--- src/rtl/button_event_scheduler_pkg.sv ---
// Shared defaults and index arithmetic for the button event scheduler.
package button_event_scheduler_pkg;

  localparam int unsigned DEF_N_INPUTS = 4;

  function automatic int unsigned wrap_idx(input int unsigned base,
                                           input int unsigned off,
                                           input int unsigned n);
    return (base + off) % n;
  endfunction

endpackage

--- src/rtl/button_event_scheduler_rr_pick.sv ---
// Combinational round-robin picker: first set request after 'last', with wrap-around.
module button_event_scheduler_rr_pick
  import button_event_scheduler_pkg::*;
#(
  parameter  int unsigned N_INPUTS = DEF_N_INPUTS,
  localparam int unsigned IDX_W    = $clog2(N_INPUTS)
) (
  input  logic [N_INPUTS-1:0] req,
  input  logic [IDX_W-1:0]    last,
  output logic                any,
  output logic [IDX_W-1:0]    idx
);

  logic [N_INPUTS-1:0] rot;
  int unsigned         base;
  int unsigned         off;

  always_comb begin
    base = 32'(last);
    rot  = '0;
    off  = 0;
    // rot[0] is the slot just after the previous grant
    for (int unsigned k = 0; k < N_INPUTS; k++) begin
      rot[k] = req[IDX_W'(wrap_idx(base, k + 1, N_INPUTS))];
    end
    for (int k = int'(N_INPUTS) - 1; k >= 0; k--) begin
      if (rot[k]) off = 32'(k);
    end
    any = |req;
    idx = IDX_W'(wrap_idx(base, off + 1, N_INPUTS));
  end

endmodule

--- src/rtl/button_event_scheduler.sv ---
// Latches edge pulses as pending events and serves them round-robin over valid/ready.
module button_event_scheduler
  import button_event_scheduler_pkg::*;
#(
  parameter  int unsigned N_INPUTS = DEF_N_INPUTS,
  localparam int unsigned IDX_W    = $clog2(N_INPUTS)
) (
  input  logic                clk,
  input  logic                rst,
  input  logic [N_INPUTS-1:0] edge_pulse,
  output logic                event_valid,
  input  logic                event_ready,
  output logic [IDX_W-1:0]    event_id,
  output logic [N_INPUTS-1:0] overrun,
  input  logic                overrun_clear
);

  localparam logic [IDX_W-1:0] LAST_RST = IDX_W'(N_INPUTS - 1);

  logic [N_INPUTS-1:0] pending_q, pending_d;
  logic [N_INPUTS-1:0] overrun_q, overrun_d;
  logic [IDX_W-1:0]    last_grant_q, last_grant_d;
  logic                valid_q, valid_d;
  logic [IDX_W-1:0]    id_q, id_d;

  logic                slot_free;
  logic                grant;
  logic [N_INPUTS-1:0] grant_vec;
  logic                pick_any;
  logic [IDX_W-1:0]    pick_idx;

  button_event_scheduler_rr_pick #(.N_INPUTS(N_INPUTS)) u_pick (
    .req  (pending_q),
    .last (last_grant_q),
    .any  (pick_any),
    .idx  (pick_idx)
  );

  always_comb begin
    slot_free = !valid_q || event_ready;
    grant     = slot_free && pick_any;
    grant_vec = '0;
    for (int unsigned i = 0; i < N_INPUTS; i++) begin
      grant_vec[i] = grant && (pick_idx == IDX_W'(i));
    end
    // a pulse on the source being granted this cycle is a fresh event, not an overrun
    pending_d    = (pending_q & ~grant_vec) | edge_pulse;
    overrun_d    = (overrun_clear ? '0 : overrun_q) | (edge_pulse & pending_q & ~grant_vec);
    valid_d      = valid_q;
    id_d         = id_q;
    last_grant_d = last_grant_q;
    if (slot_free) valid_d = pick_any;
    if (grant) begin
      id_d         = pick_idx;
      last_grant_d = pick_idx;
    end
  end

  always_ff @(posedge clk) begin
    if (rst) begin
      pending_q    <= '0;
      overrun_q    <= '0;
      last_grant_q <= LAST_RST;
      valid_q      <= 1'b0;
      id_q         <= '0;
    end else begin
      pending_q    <= pending_d;
      overrun_q    <= overrun_d;
      last_grant_q <= last_grant_d;
      valid_q      <= valid_d;
      id_q         <= id_d;
    end
  end

  assign event_valid = valid_q;
  assign event_id    = id_q;
  assign overrun     = overrun_q;

endmodule

--- config.mk ---
export PLATFORM = ihp-sg13g2
export DESIGN_NAME = button_event_scheduler
export DESIGN_NICKNAME = d
export VERILOG_FILES = /design/src/rtl/button_event_scheduler_pkg.sv /design/src/rtl/button_event_scheduler_rr_pick.sv /design/src/rtl/button_event_scheduler.sv
export SDC_FILE = /design/constraint.sdc
export NUM_CORES = 1
export LEC_CHECK = 0
export BUFFER_PORTS_ARGS = -buffer_cell sg13g2_buf_2
export CORE_AREA = 24 24 87 90
export DETAILED_ROUTE_END_ITERATION = 16
export DIE_AREA = 0 0 111 114
export PLACE_DENSITY_LB_ADDON = 0.2
export RECOVER_POWER = 50
export REMOVE_ABC_BUFFERS = 1
export SLEW_MARGIN = 20
export SYNTH_ARGS = -nofsm -noshare
export SYNTH_HDL_FRONTEND = slang
export SYNTH_HIERARCHICAL = 1
export SYNTH_SLANG_ARGS = --single-unit
export TNS_END_PERCENT = 10
--- constraint.sdc ---
create_clock -name clk -period 0.92 [get_ports clk]
set_input_delay 0.046 -clock clk [delete_from_list [all_inputs] [get_ports clk]]
set_output_delay 0.046 -clock clk [all_outputs]
set_load 0.005 [all_outputs]
==> impl_results.md, run 1 <==
* Status: finished, violations left
* Failing checks: negative setup slack
* Critical path buffers and inverters at 1
* Relative slew slack at 89.5%
* Die W at 111 um
* Fraction of layout cells with a size suffix above 1 at 28.0%
* Final WS setup at -0.121 ns
* Worst r2r path cells at 6
* Buffers on Ports at 14
* Post-synthesis sequential area ratio at 47.4%
* Pwr Total at 1.54 mW
* Die ar. at 0.0127 sq mm
* Max Clock Freq at 0.961 GHz
* Maxcap violations at 0
* Fin cells at 132
* CP top delay family: compound AO/OA/AOI/OAI gates
* DRC at 0
* Tapcells at 0
* RePlAce Congestion at 0.453
* Clock transition at the registers of the reported paths at 0.08 ns
* Die height at 114 um
* Crit end category: flip-flop
* Vias in the first global route at 764
* Endpoints failing hold at 0
* Core area at 0.00380 sq mm
* P&R area growth vs syn at 33.9%
* First-pass GRT wire length at 4360 um
* Top post-synthesis cells by area: dfrbpq_1, nand3b_1, o21ai_1
* Final setup violation count at 12
* Tot GR Track Use at 3.14%
* Top cell type's share of synthesized area at 47.4%
* Skew final at 0.000953 ns
* Register-to-register setup slack at -0.12 ns
* Layout fillers at 258
* Period utilisation layout at 113%
* WL Metal4 at 57 um
* H-tree levels at 1
* WL final at 2770 um
* WL/cell at 21.0 um
* Crit-path max FO at 4
* Most common cell after layout, fill and taps aside: buf_1
* # nets final at 141
* Unique masters post-synth at 23
* Most frequent cells in the layout: buf_1, buf_2, tiehi
* RSZ-0062 raised after global routing: true
* HPWL after detailed placement at 2180 um
* Crit path arrival time at 1.10 ns
* Hold crit path type: input port to flip-flop
* Via Count at 727
* Hold-fix buffers, CTS at 0
* Post-Synthesis Cells at 84
* YS warnings at 4
* Synth Cell Area at 0.00134 sq mm
* CP cell instances: inv_2 > nor2_1 > a221oi_1 > and2_2 > a21o_1 > nand3_1
* Num CTS Buffers at 3
* Tmin final at 1.04 ns
* R2r endpoint: overrun[3]
* Vias/cell at 5.51
* VDD IR max at 4.00 mV
* WP depth at 6
* Leak pwr at 129 nW
* Metal2 wire length at 1660 um
* Metal3 WL at 1050 um
* Worst-skew pair later-pin latency at 0.17 ns
* CTS tree: done
* Power Dens Cells at 855 mW/mm^2
* Yosys top cell by area: dfrbpq_1
* Pin count of the biggest net entering global routing at 9
* Critical path's largest stage delay at 0.26 ns
* Crit Path Class: flip-flop to flip-flop
* Slew @ Worst Pin at 0.264 ns
* Worst Setup SP: last_grant_q[0]
* CTS Root Cell: buf_2
* I/O pin total at 15
* Antenna violations before repair at 0
* Final max-slew violation count at 0
* Starting Density at 35.3%
* Drt pass-1 iters at 4
* Mean Syn Cell Area at 16.0 sq um
* Sink Count at 13
* Gr ovfl total at 0
* Num rows at 16
* CTS Buffer Depth at 2
* Max-fanout violation count at 0
* Cells after DPL at 125
* Critical Path Sink: overrun[3]
* #FFs+latches synth at 13
* DRT iter0 DRCs at 70
* Reg2reg start: last_grant_q[0]
* Critical Path Start Type: flip-flop
* ANT cells at 0
* Critical path's slowest cell: a221oi_1
* Required time of the critical path at 0.98 ns
* Antenna-violating nets left at 0
## repair_timing
action,in CTS,in global routing
gates resized for setup,8,10
setup endpoints to repair,13,13
pin swaps,5,6
setup buffers,2,1
## power by group
part / internal, mW / total (mW) / switching, mW
combinational: 0.207 / 0.436 / 0.229
clock: 0.0690 / 0.185 / 0.116
sequential: 0.872 / 0.916 / 0.0433
## cell usage after synthesis
master / number
dfrbpq_1: 13
o21ai_1: 10
nand3b_1: 8
nand3_1: 7
nor2_1: 6
a21o_1: 5
inv_1: 5
a221oi_1: 4
nand4_1: 4
nor4_1: 4
a21oi_1: 3
inv_2: 2
nand2_1: 2
nand2b_1: 2
and2_1: 1
buf_2: 1
inv_4: 1
nand2b_2: 1
nor2b_1: 1
nor2b_2: 1
or2_1: 1
tiehi: 1
xnor2_1: 1
## through the flow
stage | util (%) | cell area (sq um) | hold slack [ns] | setup TNS, ns | worst slack (ns)
6_report | 47.3 | 1800 | 0.0614 | -1.03 | -0.121
5_1_grt | 47.3 | 1800 | 0.0416 | -2.08 | -0.219
4_1_cts | 46.3 | 1760 | 0.0456 | -0.996 | -0.107
3_5_place_dp | 44.2 | 1680 | 0.242 | -1.05 | -0.122
3_3_place_gp | 44.2 | 1680 | 0.245 | -0.821 | -0.107
2_1_floorplan | - | 1420 | 0.0987 | -0.0986 | -0.0426
## worst min path at each step
stage	endpoint	startpoint	depth (start not counted)	slack, ns
after global placement	event_id[0]	rst	2	0.24
final	event_id[0]	rst	2	0.06
after CTS	event_id[0]	rst	2	0.05
after floorplan	event_id[0]	rst	1	0.1
after detailed placement	event_id[0]	rst	2	0.24
after global routing	event_id[0]	rst	2	0.04
## area by class of cell
type                            instances  area, sq um  share of cell area, %
Clock buffer                            3         27.2                   1.51
Tie cell                               13         94.3                   5.25
Sequential cell                        13          648                   36.0
Inverter                                8         59.9                   3.33
Timing Repair Buffer                   33          276                   15.3
Multi-Input combinational cell         61          688                   38.2
Clock inverter                          1         5.44                  0.303
## metal layers
metal   global-route usage, %  vias to the layer above  share of wire (%)
Metal1                      -                      401                  -
Metal2                   9.06                      317                 60
Metal3                   4.18                        9                 38
Metal4                      0                        0                2.1
Metal5                      0                        -                  0
## cells by family after synthesis
group | count (synthesis) | share of synthesized area (%)
AO/OA/AOI/OAI | 22 | 17.8
XOR/XNOR | 1 | 1.08
buffers and inverters | 9 | 4.59
flip-flops | 13 | 47.4
other | 1 | 0.541
AND/OR/NAND/NOR | 38 | 28.5
## state kept, by name (all words and copies together) (netlist names)
register and cells:
last_grant_q 2, pending_q 4, overrun 4, event_id 2
event_valid 1
(Power assumes the default switching activity.)
==> run 2: changes to the inputs <==
--- a/config.mk
+++ b/config.mk
@@ -9,7 +9,7 @@
 export CORE_AREA = 24 24 87 90
 export DETAILED_ROUTE_END_ITERATION = 16
 export DIE_AREA = 0 0 111 114
-export PLACE_DENSITY_LB_ADDON = 0.2
+export PLACE_DENSITY = 0.53
 export RECOVER_POWER = 50
 export REMOVE_ABC_BUFFERS = 1
 export SLEW_MARGIN = 20
==> run 2 against run 1 <==
- the run still ends with negative setup slack unresolved
- core utilization unchanged
- register-to-register slack worse by 0.02 ns
- clock skew up 0.0022 ns
- global-route usage about the same
- highest routed layer is now Metal5
- combinational power rose by 3%
- cell area unchanged
- clock-buffer cell count unchanged
- flip-flop and latch count unchanged
- routed wire length is 3.3% lower
- sequential power barely moved
==> impl_results.md, run 2 (synthesis results as in run 1) <==
* Final setup violation count at 12
* Num rows at 16
* P&R area growth vs syn at 33.9%
* Final WS setup at -0.139 ns
* CTS tree: done
* Period utilisation layout at 115%
* Hold worst-path end: event_id[0]
* R2r endpoint: overrun[3]
* Endpoints failing hold at 0
* Slew @ Worst Pin at 0.190 ns
* DRC at 0
* Fraction of layout cells with a size suffix above 1 at 28.1%
* Maxcap violations at 0
* RePlAce Congestion at 0.453
* Metal2 wire length at 1550 um
* Die ar. at 0.0127 sq mm
* Max-fanout violation count at 0
* Relative slew slack at 92.4%
* Metal3 WL at 1030 um
* Buffers on Ports at 14
* Crit Path Class: flip-flop to flip-flop
* Die height at 114 um
* Tmin final at 1.06 ns
* Core area at 0.00380 sq mm
* Antenna violations before repair at 0
* Most common cell after layout, fill and taps aside: buf_1
* Leak pwr at 132 nW
* WL/cell at 19.8 um
* Skew final at 0.00311 ns
* WHS Path Cells at 2
* Final max-slew violation count at 0
* Drt pass-1 iters at 4
* WL final at 2680 um
* # nets final at 144
* Starting Density at 35.3%
* Most frequent cells in the layout: buf_1, buf_2, tiehi
* Hold-fix buffers, CTS at 0
* Tot GR Track Use at 3.12%
* Layout Utilization at 47.3%
* Reg2reg start: last_grant_q[1]
* Crit-path max FO at 4
* Required time of the critical path at 0.97 ns
* Num CTS Buffers at 3
* Crit path arrival time at 1.11 ns
* Max Clock Freq at 0.945 GHz
* Pin count of the biggest net entering global routing at 9
* Critical Path Start Type: flip-flop
* Worst r2r path cells at 7
* Register-to-register setup slack at -0.14 ns
* Pwr Total at 1.54 mW
* DP Area at 0.00167 sq mm
* I/O pin total at 15
* Die W at 111 um
* HPWL after detailed placement at 2050 um
* DRT iter0 DRCs at 36
* Cell area after layout at 0.00180 sq mm
* CTS Buffer Depth at 2
* Vias in the first global route at 771
* Antenna-violating nets left at 0
* Status: finished, violations left
* ANT cells at 0
* RSZ-0062 raised after global routing: true
* WL Metal4 at 91 um
* Vias/cell at 5.36
* Sink Count at 13
* Worst hold slack at 0.0606 ns
* CTS Root Cell: buf_2
* Crit end category: flip-flop
* Failing checks: negative setup slack
* Worst-skew pair later-pin latency at 0.17 ns
* Via Count at 724
* H-tree levels at 1
* Clock transition at the registers of the reported paths at 0.07 ns
* First-pass GRT wire length at 4350 um
* Gr ovfl total at 0
* Hold crit path type: input port to flip-flop
* Worst hold start: rst
* Power Dens Cells at 858 mW/mm^2
* VDD IR max at 9.83 mV
* Tapcells at 0
* Pre-CTS setup slack at -0.150 ns
-- run 2: cell types whose count changed in the layout (fill, tap and decap cells not counted), sizes merged --
| cell | delta |
|---|---|
| buf | +3 |
-- run 2: stage by stage --
stage,TNS (ns),instances
after floorplan,-0.0986,95
after global placement,-1.08,125
after detailed placement,-1.08,125
after CTS,-0.916,133
after global routing,-2.06,135
final,-1.18,135
-- run 2: area by class of cell --
| type | instances | area (sq um) |
|---|---|---|
| inverter | 8 | 56.2 |
| sequential | 13 | 648 |
| timing repair buffer | 36 | 288 |
| clock buffer | 3 | 27.2 |
| clock inverter | 1 | 5.44 |
| tie | 13 | 94.3 |
| multi-input combinational | 61 | 679 |
| fill | 237 | 2000 |
-- run 2: how the worst max path moves through the flow --
stage                    start      endpoint  slack, ns  cells past startpoint
6_report       last_grant_q[1]    overrun[3]      -0.14                      7
2_1_floorplan     pending_q[3]  pending_q[3]      -0.04                      5
3_3_place_gp      pending_q[1]    overrun[2]      -0.14                      6
4_1_cts        last_grant_q[1]    overrun[2]      -0.11                      5
3_5_place_dp      pending_q[1]    overrun[2]      -0.15                      6
5_1_grt           pending_q[0]  pending_q[1]      -0.22                      8
-- run 2: repair_timing --
item / 4_1_cts / 5_1_grt
endpoints found under the setup margin: 13 / 13
resized for setup: 9 / 8
pin swaps: 8 / 2
setup buffers: 4 / 2
-- run 2: critical path: stages, from the launching register on --
cell      delay, ns
dfrbpq_2       0.22
buf_1          0.07
xnor2_1        0.09
a221oi_1       0.14
buf_2          0.13
and2_2         0.12
a21o_1         0.11
nand3_1        0.07
-- run 2: power by group --
part,total (mW),switching [mW],internal [mW]
clock network,0.182,0.113,0.0689
registers,0.914,0.0412,0.873
logic,0.448,0.230,0.217
-- run 2: per-layer routing --
metal | global-route usage, % | share of wire (%)
Metal4 | 0 | 3.4
Metal3 | 4.38 | 38
Metal2 | 8.72 | 58
Metal5 | 0 | 0.11
